==> config.mk <==
export PLATFORM = ihp-sg13g2
export DESIGN_NAME = stage_sequencer
export DESIGN_NICKNAME = d
export VERILOG_FILES = /design/src/rtl/core_pkg.sv /design/src/rtl/event_counter.sv /design/src/rtl/stage_sequencer.sv
export SDC_FILE = /design/constraint.sdc
export NUM_CORES = 1
export LEC_CHECK = 0
export BUFFER_PORTS_ARGS = -buffer_cell sg13g2_buf_2
export CAP_MARGIN = 0
export CORE_MARGIN = 20
export CORE_UTILIZATION = 58
export DETAILED_ROUTE_END_ITERATION = 8
export PLACE_DENSITY = 0.94
export SETUP_SLACK_MARGIN = 0.2
export SYNTH_ARGS = -nofsm -noshare
export SYNTH_HDL_FRONTEND = slang
export SYNTH_SLANG_ARGS = --single-unit
==> constraint.sdc <==
create_clock -name clk -period 2.3 [get_ports clk]
set_input_delay 0.23 -clock clk [delete_from_list [all_inputs] [get_ports clk]]
set_output_delay 0.23 -clock clk [all_outputs]
set_load 0.01 [all_outputs]
==> src/rtl/core_pkg.sv <==
// Shared control-path definitions for the LEGv8 multicycle core.
package core_pkg;

  typedef enum logic [1:0] {
    IDLE     = 2'd0,
    RUN      = 2'd1,
    MEM_WAIT = 2'd2,
    HALTED   = 2'd3
  } seq_state_t;

  localparam int STAGE_FETCH     = 0;
  localparam int STAGE_DECODE    = 1;
  localparam int STAGE_EXECUTE   = 2;
  localparam int STAGE_MEMORY    = 3;
  localparam int STAGE_WRITEBACK = 4;

endpackage

==> src/rtl/event_counter.sv <==
// Free-running event counter; wraps modulo 2^W, cleared by asynchronous reset.
module event_counter #(
  parameter int W = 32
) (
  input  logic         clk,
  input  logic         reset,
  input  logic         inc,
  output logic [W-1:0] count
);

  always_ff @(posedge clk or posedge reset) begin
    if (reset) begin
      count <= '0;
    end else if (inc) begin
      count <= count + W'(1);
    end
  end

endmodule

==> src/rtl/stage_sequencer.sv <==
// One-hot stage enable sequencer for the multicycle core: stall, memory
// handshake, halt at instruction boundary, cycle and retire counters.
module stage_sequencer
  import core_pkg::*;
#(
  parameter int NUM_STAGES = 5,
  parameter int MEM_STAGE  = STAGE_MEMORY,
  parameter int COUNT_W    = 32
) (
  input  logic                          clk,
  input  logic                          reset,
  input  logic                          start,
  input  logic                          halt_req,
  input  logic                          stall,
  input  logic                          mem_ready,
  output logic                          mem_req,
  output logic [NUM_STAGES-1:0]         stage_en,
  output logic [$clog2(NUM_STAGES)-1:0] stage_idx,
  output logic                          instr_retired,
  output logic [COUNT_W-1:0]            retired_count,
  output logic [COUNT_W-1:0]            cycle_count,
  output logic                          busy,
  output logic                          halted
);

  localparam int IDX_W = $clog2(NUM_STAGES);
  localparam logic [IDX_W-1:0] MEM_IDX  = IDX_W'(MEM_STAGE);
  localparam logic [IDX_W-1:0] LAST_IDX = IDX_W'(NUM_STAGES - 1);

  seq_state_t       state, state_next;
  logic [IDX_W-1:0] idx_next;
  logic             halt_pending, pending_next;
  logic             retire;
  logic             at_mem, advance;

  // Every output decodes registered state only, so no input reaches an output
  // combinationally.
  assign busy    = (state == RUN) || (state == MEM_WAIT);
  assign halted  = (state == HALTED);
  assign at_mem  = (stage_idx == MEM_IDX);
  assign mem_req = busy && at_mem;
  assign advance = !stall && (!at_mem || mem_ready);

  always_comb begin
    stage_en = '0;
    for (int i = 0; i < NUM_STAGES; i++) begin
      stage_en[i] = busy && (stage_idx == IDX_W'(i));
    end
  end

  always_ff @(posedge clk or posedge reset) begin
    if (reset) begin
      state         <= IDLE;
      stage_idx     <= '0;
      halt_pending  <= 1'b0;
      instr_retired <= 1'b0;
    end else begin
      state         <= state_next;
      stage_idx     <= idx_next;
      halt_pending  <= pending_next;
      instr_retired <= retire;
    end
  end

  always_comb begin
    state_next   = state;
    idx_next     = stage_idx;
    pending_next = halt_pending;
    retire       = 1'b0;
    case (state)
      IDLE: begin
        if (halt_req) begin
          state_next = HALTED;
        end else if (start) begin
          state_next = RUN;
          idx_next   = '0;
        end
      end
      RUN, MEM_WAIT: begin
        if (halt_req) pending_next = 1'b1;
        if (advance) begin
          state_next = RUN;
          if (stage_idx == LAST_IDX) begin
            retire   = 1'b1;
            idx_next = '0;
            // A halt requested in the retiring cycle still lands on this boundary.
            if (halt_pending || halt_req) begin
              state_next   = HALTED;
              pending_next = 1'b0;
            end
          end else begin
            idx_next = stage_idx + IDX_W'(1);
          end
        end else if (at_mem) begin
          state_next = MEM_WAIT;
        end else begin
          state_next = RUN;
        end
      end
      HALTED: begin
        if (start) begin
          state_next = RUN;
          idx_next   = '0;
        end
      end
      default: begin
        state_next = IDLE;
        idx_next   = '0;
      end
    endcase
  end

  event_counter #(.W(COUNT_W)) u_cycle_counter (
    .clk   (clk),
    .reset (reset),
    .inc   (busy),
    .count (cycle_count)
  );

  event_counter #(.W(COUNT_W)) u_retire_counter (
    .clk   (clk),
    .reset (reset),
    .inc   (retire),
    .count (retired_count)
  );

endmodule
==> results of run 1 <==
## state kept, by name (all words and copies together) (netlist names)
signal                  flops
u_cycle_counter.count      32
u_retire_counter.count     32
stage_idx                   3
state                       2
halt_pending                1
instr_retired               1
## cell families (layout without fill, tap and decap cells)
| group | Yosys count | count (layout) |
|---|---|---|
| and+or+nand+nor | 114 | 114 |
| buffers and inverters | 19 | 137 |
| xor gates and xnor gates | 66 | 66 |
| DFF | 71 | 71 |
| AOI/OAI and AO/OA | 13 | 13 |
## path summary, 6_finish.rpt
path                                       startpoint                    endpoint  slack, ns  depth (start not counted)
min                                          halt_req                halt_pending       0.13                          3
max in group asynchronous                       reset                stage_idx[1]       1.40                          5
max reg2reg                                  state[1]   u_cycle_counter.count[30]       0.64                          7
max                                          state[1]   u_cycle_counter.count[30]       0.64                          7
min in group asynchronous                       reset  u_retire_counter.count[24]       0.23                          2
min reg2reg                u_retire_counter.count[31]  u_retire_counter.count[31]       0.28                          1
## through the flow
| step | setup slack (ns) | utilization | power, mW | hold WS [ns] |
|---|---|---|---|---|
| finish | 0.643 | 0.748 | 3.28 | 0.128 |
| global route | 0.549 | 0.748 | 3.41 | 0.115 |
| CTS | 0.697 | 0.748 | 3.30 | 0.116 |
| detailed placement | 0.797 | 0.701 | 2.44 | 0.283 |
| global placement | 0.883 | 0.701 | 2.42 | 0.271 |
| floorplan | 0.624 | - | 2.22 | 0.262 |
## report_power, final
group / total (mW) / internal, mW / switching [mW]
clock: 0.858 / 0.535 / 0.323
sequential: 1.94 / 1.84 / 0.0938
combinational: 0.490 / 0.222 / 0.268
total: 3.28 / 2.60 / 0.685
## worst register-to-register path, delay by kind of cell, from the launching register on
| kind | cells | stage delay [ns] |
|---|---|---|
| buf+inv | 2 | 0.33 |
| flops | 1 | 0.23 |
| xor+xnor | 2 | 0.32 |
| simple gates | 3 | 0.64 |
## cell usage in the layout, fill, tap and decap left out, drive strengths merged, types with 13 or more instances in the layout
master and instances:
buf 116, dfrbpq 71, inv 21, nand2 19, nand3 19, nand4 17
nor2 13, nor3 14, xnor2 49, xor2 17
## cell usage after synthesis (all sizes together)
cell type / n / area share
buf: 7 / 0.0091
or3: 1 / 0.0022
a21o: 3 / 0.0066
nor2: 13 / 0.016
a21oi: 8 / 0.013
inv: 12 / 0.012
dfrbpq: 71 / 0.60
nand2: 19 / 0.024
nor4: 7 / 0.017
or2: 2 / 0.0031
o21ai: 1 / 0.0016
and4: 2 / 0.0050
nor2b: 4 / 0.0063
and2: 6 / 0.0094
nand2b: 3 / 0.0047
nor3: 14 / 0.022
xor2: 17 / 0.043
nand4: 17 / 0.032
nand3: 19 / 0.030
xnor2: 49 / 0.12
a221oi: 1 / 0.0025
and3: 7 / 0.015
## area by class of cell
type / count / area, µm² / share of cell area
sequential: 71 / 3480 / 0.495
inverter: 12 / 67.1 / 0.00955
clock inverter: 9 / 49.0 / 0.00697
multi-input combinational: 193 / 2170 / 0.309
timing repair buffer: 99 / 867 / 0.123
clock buffer: 17 / 392 / 0.0558
## metal layers
| metal | vias up | part of all wire |
|---|---|---|
| Metal5 | - | 0.0021 |
| Metal4 | 3 | 0.0087 |
| Metal3 | 16 | 0.40 |
| Metal2 | 1058 | 0.59 |
| Metal1 | 1249 | - |
==> impl_metrics.toml, run 1 <==
[drt]
wl_per_cell_um = 26.0
wl_metal3_um = 4180
viasPerCell = 5.80
drt_wl_total_um = 10400
wl_metal2_um = 6120
drt_iter0_drc = 120
ant_nets = 0
via_count = 2326
wl_metal4_um = 91
dr.pass1.iters = 4
drc = 0

[global_routing]
grt_use_total = 0.0747
grt_antenna_before_repair = 0
grtUsagemetal3 = 0.110
use_metal2 = 0.200
use_metal4 = 0
grt_max_degree = 17
grt_pass1_wl_um = 16000
grt.busiest_layer = "Metal2"
first_global_vias = 2376
overflow = 0

[cts]
cts_buffer_depth = 2
hold_buffers = 0
cts_setup_buffers = 0
clkTransAtPathRegs_ns = 0.03
clock_latency_ns = 0.33
cts_max_level = 4
cts_buffers = 17
ctsResizeCount = 0
tritoncts = "built"
clockRootBuffer = "buf_4"
clock_sinks = 71

[die]
io_pins = 82
core-area_mm2 = 0.00939
num_rows = 25
start_util = 0.615
n_tap_cell = 0
dieWidth_um = 140
die_area_mm2 = 0.0195
dieHeight_um = 140

[pwr]
p_leak_nw = 196
power_density_mw_per_mm2 = 467
vdd_ir_drop_max_mv = 5.24

[cells_and_area]
final_cell_count_no_fill = 401
n_fill_cell = 387
design_area_mm2 = 0.00703
nNetsFinal = 400
n_antenna_cell = 0
area_delta_synth_final_pct = 21.8
drive_above_1_share = 0.254

[logic_synthesis]
synth_xor_area_frac = 0.166
synth_seq_cells = 71
synth_cell_types = 25
yosysWarnings = 1
synth_cells = 283
synth-simple-area-share = 0.187
yosysSeqAreaShare = 0.603
synth_compound_area_frac = 0.0233
syn_avg_cell_area_um2 = 20.4
synth_comb_area_leader = "simple AND/OR/NAND/NOR gates"
synthMuxAreaShare = 0
syn_area_mm2 = 0.00577
synth_nets = 289

[place]
port_buffers = 81
dp_hpwl_um = 8000
placed_cells = 375
routabilityCongestion = 0.537
dpl-instance-area_mm2 = 0.00659

[timing]
min_period_over_period = 0.720
fin_crit_ns = 1.66
maxSlewViolCount = 0
fin_skew_ns = 0.00380
setup_viol = 0
max_slew.worst_pin.slew_ns = 0.303
hold_viol_final = 0
fin_setup_tns_ns = 0
grt_setup_unrepaired = "false"
slew_headroom = 0.879
max_freq_mhz = 603
drv_fanout = 1

[setup_path]
crit_buf_inv = 2
worst_path_most_repeated_cell = "xnor2_1"
critPathLaunchType = "flip-flop"
critPathSlowestCell = "nor4_2"
critPathMaxFanout = 8
crit_path_end_kind = "flip-flop"
cp_data_arrival_time_ns = 1.86
cp_slowest_stage_delay_ns = 0.24
worst-setup-path-type = "flip-flop to flip-flop"
worstPathRequired_ns = 2.50
path_cells = "xnor2_1 -> inv_2 -> nand4_1 -> nor4_2 -> buf_1 -> nand3_1 -> xnor2_1"
cp_top_family = "simple AND/OR/NAND/NOR gates"

[status]
status = "finished, violations left"
violations = "max-fanout violations"

[worst_hold_path]
hp-class = "input port to flip-flop"

[job]
cap_violations = 0
(Power assumes the default switching activity.)
==> run 2: changes to the inputs <==
- CORE_UTILIZATION: 58 -> 48
- PLACE_DENSITY: 0.94 -> 0.84
- clock period: 2.3 -> 1.35 ns (I/O delays scaled with it)
==> impl_metrics.toml, run 2 (same netlist as run 1, synthesis figures left out) <==
[drt]
drc = 0
wl_per_cell_um = 25.1
drt_iter0_drc = 139
ant_nets = 0
viasPerCell = 5.55
dr.pass1.iters = 4
drt_wl_total_um = 11800
via_count = 2619

[place]
routabilityCongestion = 0.516
dp_hpwl_um = 8490
port_buffers = 81
dpl-instance-area_mm2 = 0.00683
placed_cells = 397

[global_routing]
grt_antenna_before_repair = 0
overflow = 0
grt_use_total = 0.0707
grt_max_degree = 17
first_global_vias = 2644
grt_pass1_wl_um = 17500

[cells_and_area]
final_cell_mix = "buf_2 (96), buf_1 (62), dfrbpq_1 (56), xnor2_1 (49), buf_8 (26)"
ff_latch_area_mm2 = 0.00351
design_area_mm2 = 0.00796
drive_above_1_share = 0.373
n_fill_cell = 513
n_antenna_cell = 0
final_cell_count_no_fill = 472
nNetsFinal = 466
area_delta_synth_final_pct = 37.8
reg.largest.list = "u_cycle_counter.count (32), u_retire_counter.count (32), stage_idx (3)"
multiInputGateArea_mm2 = 0.00236
layout_commonest_cell = "buf_2"

[timing]
max_slew.worst_pin.slew_ns = 0.237
slew_headroom = 0.906
maxSlewViolCount = 0
setup_viol = 0
max_freq_mhz = 800
grt_setup_unrepaired = "true"
drv_fanout = 1
fin_skew_ns = 0.00369
fin_setup_tns_ns = 0
min_period_over_period = 0.926
hold_viol_final = 0
fin_crit_ns = 1.25

[setup_path]
worstPathRequired_ns = 1.56
crit_path_end_kind = "flip-flop"
worst-setup-path-type = "flip-flop to flip-flop"
critPathLaunchType = "flip-flop"
path_cells = "xnor2_1 -> buf_4 -> buf_1 -> buf_2 -> nor4_2 -> nor2b_2 -> nand4_1 -> xnor2_1"
critPathMaxFanout = 5
critPathSlowestCell = "dfrbpq_2"
cp_data_arrival_time_ns = 1.46
worst_path_most_repeated_cell = "xnor2_1"
cp_slowest_stage_delay_ns = 0.19

[cts]
clock_sinks = 71
tritoncts = "built"
cts_buffers = 17
clockRootBuffer = "buf_4"
cts_max_level = 4
clock_latency_ns = 0.33
cts_buffer_depth = 2
clkTransAtPathRegs_ns = 0.03
hold_buffers = 0

[die]
die_area_mm2 = 0.0224
core-area_mm2 = 0.0116
io_pins = 82
num_rows = 28
dieWidth_um = 150
dieHeight_um = 150
start_util = 0.498
n_tap_cell = 0

[status]
status = "finished, violations left"
violations = "max-fanout violations"

[pwr]
p_leak_nw = 288
vdd_ir_drop_max_mv = 6.62
power_density_mw_per_mm2 = 761

[job]
cap_violations = 0

[worst_hold_path]
hp-class = "input port to flip-flop"
[run 2: power breakdown]
group          total [mW]  switching (mW)  internal (mW)
clock                1.54           0.589          0.953
sequential           3.23          0.0816           3.15
combinational        1.28           0.637          0.647
[run 2: timing repair]
action	CTS	global route
endpoints found under the setup margin	51	62
setup buffers	27	17
endpoints found under the hold margin	0	0
pin swaps	18	27
resized for setup	38	27
[run 2: critical path: cells and delay by family (launching register included)]
family | cells | cell delay [ns]
buffers and inverters | 3 | 0.23
flip-flops | 1 | 0.19
XOR/XNOR | 2 | 0.26
AND/OR/NAND/NOR | 3 | 0.45
[run 2: path summary, 6_finish.rpt]
kind / from / end / slack (ns) / cells after the start
setup / recovery: state[0] / u_retire_counter.count[10] / 0.1 / 8
hold / removal: start / state[0] / 0.02 / 3
setup reg to reg: state[0] / u_retire_counter.count[10] / 0.1 / 8
hold reg to reg: u_retire_counter.count[31] / u_retire_counter.count[31] / 0.28 / 1
max in group asynchronous: reset / u_cycle_counter.count[7] / 0.88 / 4
min in group asynchronous: reset / instr_retired / 0.08 / 2
[run 2: per-layer routing]
metal   routed length [µm]  vias up  part of all wire  GRT usage
Metal5                   0        -                 0          0
Metal4                 241        0             0.020          0
Metal3                4640       46              0.39     0.0988
Metal2                6970     1179              0.59      0.196
Metal1                   -     1394                 -          -
[run 2: layout make-up]
| cell class | instances | share of cell area |
|---|---|---|
| Multi-Input combinational cell | 193 | 0.296 |
| Timing Repair Buffer | 165 | 0.195 |
| Clock inverter | 9 | 0.00616 |
| Clock buffer | 22 | 0.0538 |
| Inverter | 12 | 0.00867 |
| Sequential cell | 71 | 0.441 |
[run 2: stage by stage]
stage	setup slack (ns)	util	total power [mW]	hold WS [ns]
floorplan	0.0567	-	3.79	0.252
global placement	0.0845	0.589	4.19	0.272
detailed placement	0.0354	0.589	4.23	0.266
CTS	0.110	0.664	5.95	0.0117
global route	0.0168	0.687	6.31	0.0188
finish	0.0993	0.687	6.05	0.0246
==> run 3: changes to the inputs <==
- GPL_TIMING_DRIVEN: default -> 0
- SETUP_SLACK_MARGIN: 0.2 -> 0.3
==> impl_metrics.toml, run 3 (same netlist as run 1, synthesis figures left out) <==
[status]
status = "finished, violations left"
violations = "max-fanout violations, negative setup slack"

[global_routing]
grt_pass1_wl_um = 18100
overflow = 0
first_global_vias = 2704
grt_antenna_before_repair = 0
grt_use_total = 0.0736
grt_max_degree = 17

[timing]
fin_crit_ns = 1.36
grt_setup_unrepaired = "true"
maxSlewViolCount = 0
max_slew.worst_pin.slew_ns = 0.234
min_period_over_period = 1.01
fin_setup_tns_ns = -0.0375
layout_setup_ws_ns = -0.0135
drv_fanout = 1
fin_skew_ns = 0.00329
max_freq_mhz = 733
setup_viol = 4
slew_headroom = 0.907
hold_viol_final = 0
fin_hold_ws_ns = 0.0456

[drt]
wl_per_cell_um = 25.3
drt_wl_total_um = 12300
ant_nets = 0
via_count = 2637
viasPerCell = 5.44
drt_iter0_drc = 131
drc = 0
dr.pass1.iters = 4

[pwr]
power_density_mw_per_mm2 = 776
vdd_ir_drop_max_mv = 10.1
power_mw = 6.40
p_leak_nw = 278

[cells_and_area]
utilization = 0.712
ff_latch_area_mm2 = 0.00350
n_fill_cell = 497
multiInputGateArea_mm2 = 0.00239
design_area_mm2 = 0.00825
area_delta_synth_final_pct = 42.9
layout_commonest_cell = "buf_2"
drive_above_1_share = 0.408
nNetsFinal = 478
final_cell_mix = "buf_2 (103), buf_1 (61), dfrbpq_1 (59), xnor2_1 (49), buf_8 (30)"
final_cell_count_no_fill = 485
n_antenna_cell = 0
reg.largest.list = "u_cycle_counter.count (32), u_retire_counter.count (32), stage_idx (3)"

[die]
core-area_mm2 = 0.0116
num_rows = 28
start_util = 0.498
dieHeight_um = 150
n_tap_cell = 0
dieWidth_um = 150
io_pins = 82
die_area_mm2 = 0.0224

[worst_hold_path]
hp-class = "input port to flip-flop"

[place]
port_buffers = 81
place_ws_ns = -0.291
dpl-instance-area_mm2 = 0.00671
dp_hpwl_um = 8270
placed_cells = 385
routabilityCongestion = 0.543

[setup_path]
worst-setup-path-type = "flip-flop to flip-flop"
crit_path_end_kind = "flip-flop"
worstPathRequired_ns = 1.55
critPathLaunchType = "flip-flop"
critPathMaxFanout = 7
cp_data_arrival_time_ns = 1.56

[cts]
cts_buffer_depth = 2
tritoncts = "built"
clock_latency_ns = 0.33
clock_sinks = 71
clkTransAtPathRegs_ns = 0.03
cts_max_level = 4
clockRootBuffer = "buf_4"
cts_buffers = 17

[job]
cap_violations = 0
## run 3: cell count changes in the layout (fill, tap and decap cells not counted), sizes merged
cell and change:
buf +12, dlygate4sd3 +1
## run 3: repair_timing
action,in CTS,in global routing
hold buffers,0,1
resized for setup,59,38
setup buffers,49,18
pin swaps,37,26
hold endpoints to repair,0,1
setup endpoints to repair,76,73
## run 3: power breakdown
part           switching [mW]  internal (mW)  total, mW
Sequential              0.153           3.15       3.30
Combinational           0.670          0.877       1.55
Clock                   0.590          0.962       1.55
Total                    1.41           4.99       6.40
## run 3: path summary, 6_finish.rpt
kind / to / cells past startpoint / slack [ns] / start
setup / recovery: u_retire_counter.count[30] / 9 / -0.01 / state[1]
hold / removal: state[0] / 3 / 0.05 / start
setup reg to reg: u_retire_counter.count[30] / 9 / -0.01 / state[1]
hold reg to reg: u_retire_counter.count[31] / 1 / 0.29 / u_retire_counter.count[31]
max in group asynchronous: u_retire_counter.count[15] / 5 / 0.65 / reset
min in group asynchronous: u_retire_counter.count[31] / 3 / 0.16 / reset
## run 3: worst max-delay path: stages (launching register included)
cell	delay, ns
dfrbpq_2	0.19
xnor2_1	0.13
buf_4	0.12
buf_8	0.08
nor3_2	0.13
nand3_1	0.15
buf_2	0.12
buf_8	0.09
nor3_2	0.09
xor2_1	0.14
## run 3: layout make-up
type	count	share of cell area
flip-flops and latches	71	0.424
multi-input cells	193	0.290
clock inverters	9	0.00594
repair buffers	170	0.209
clock buffers	23	0.0528
inverters	12	0.00902
plain buffers	7	0.00902
## run 3: per-layer routing
layer	global-route usage	vias to the layer above	routed length (µm)
Metal2	0.203	1184	7150
Metal3	0.102	48	4770
Metal1	-	1405	-
Metal4	0.00230	0	372
Metal5	0	-	0
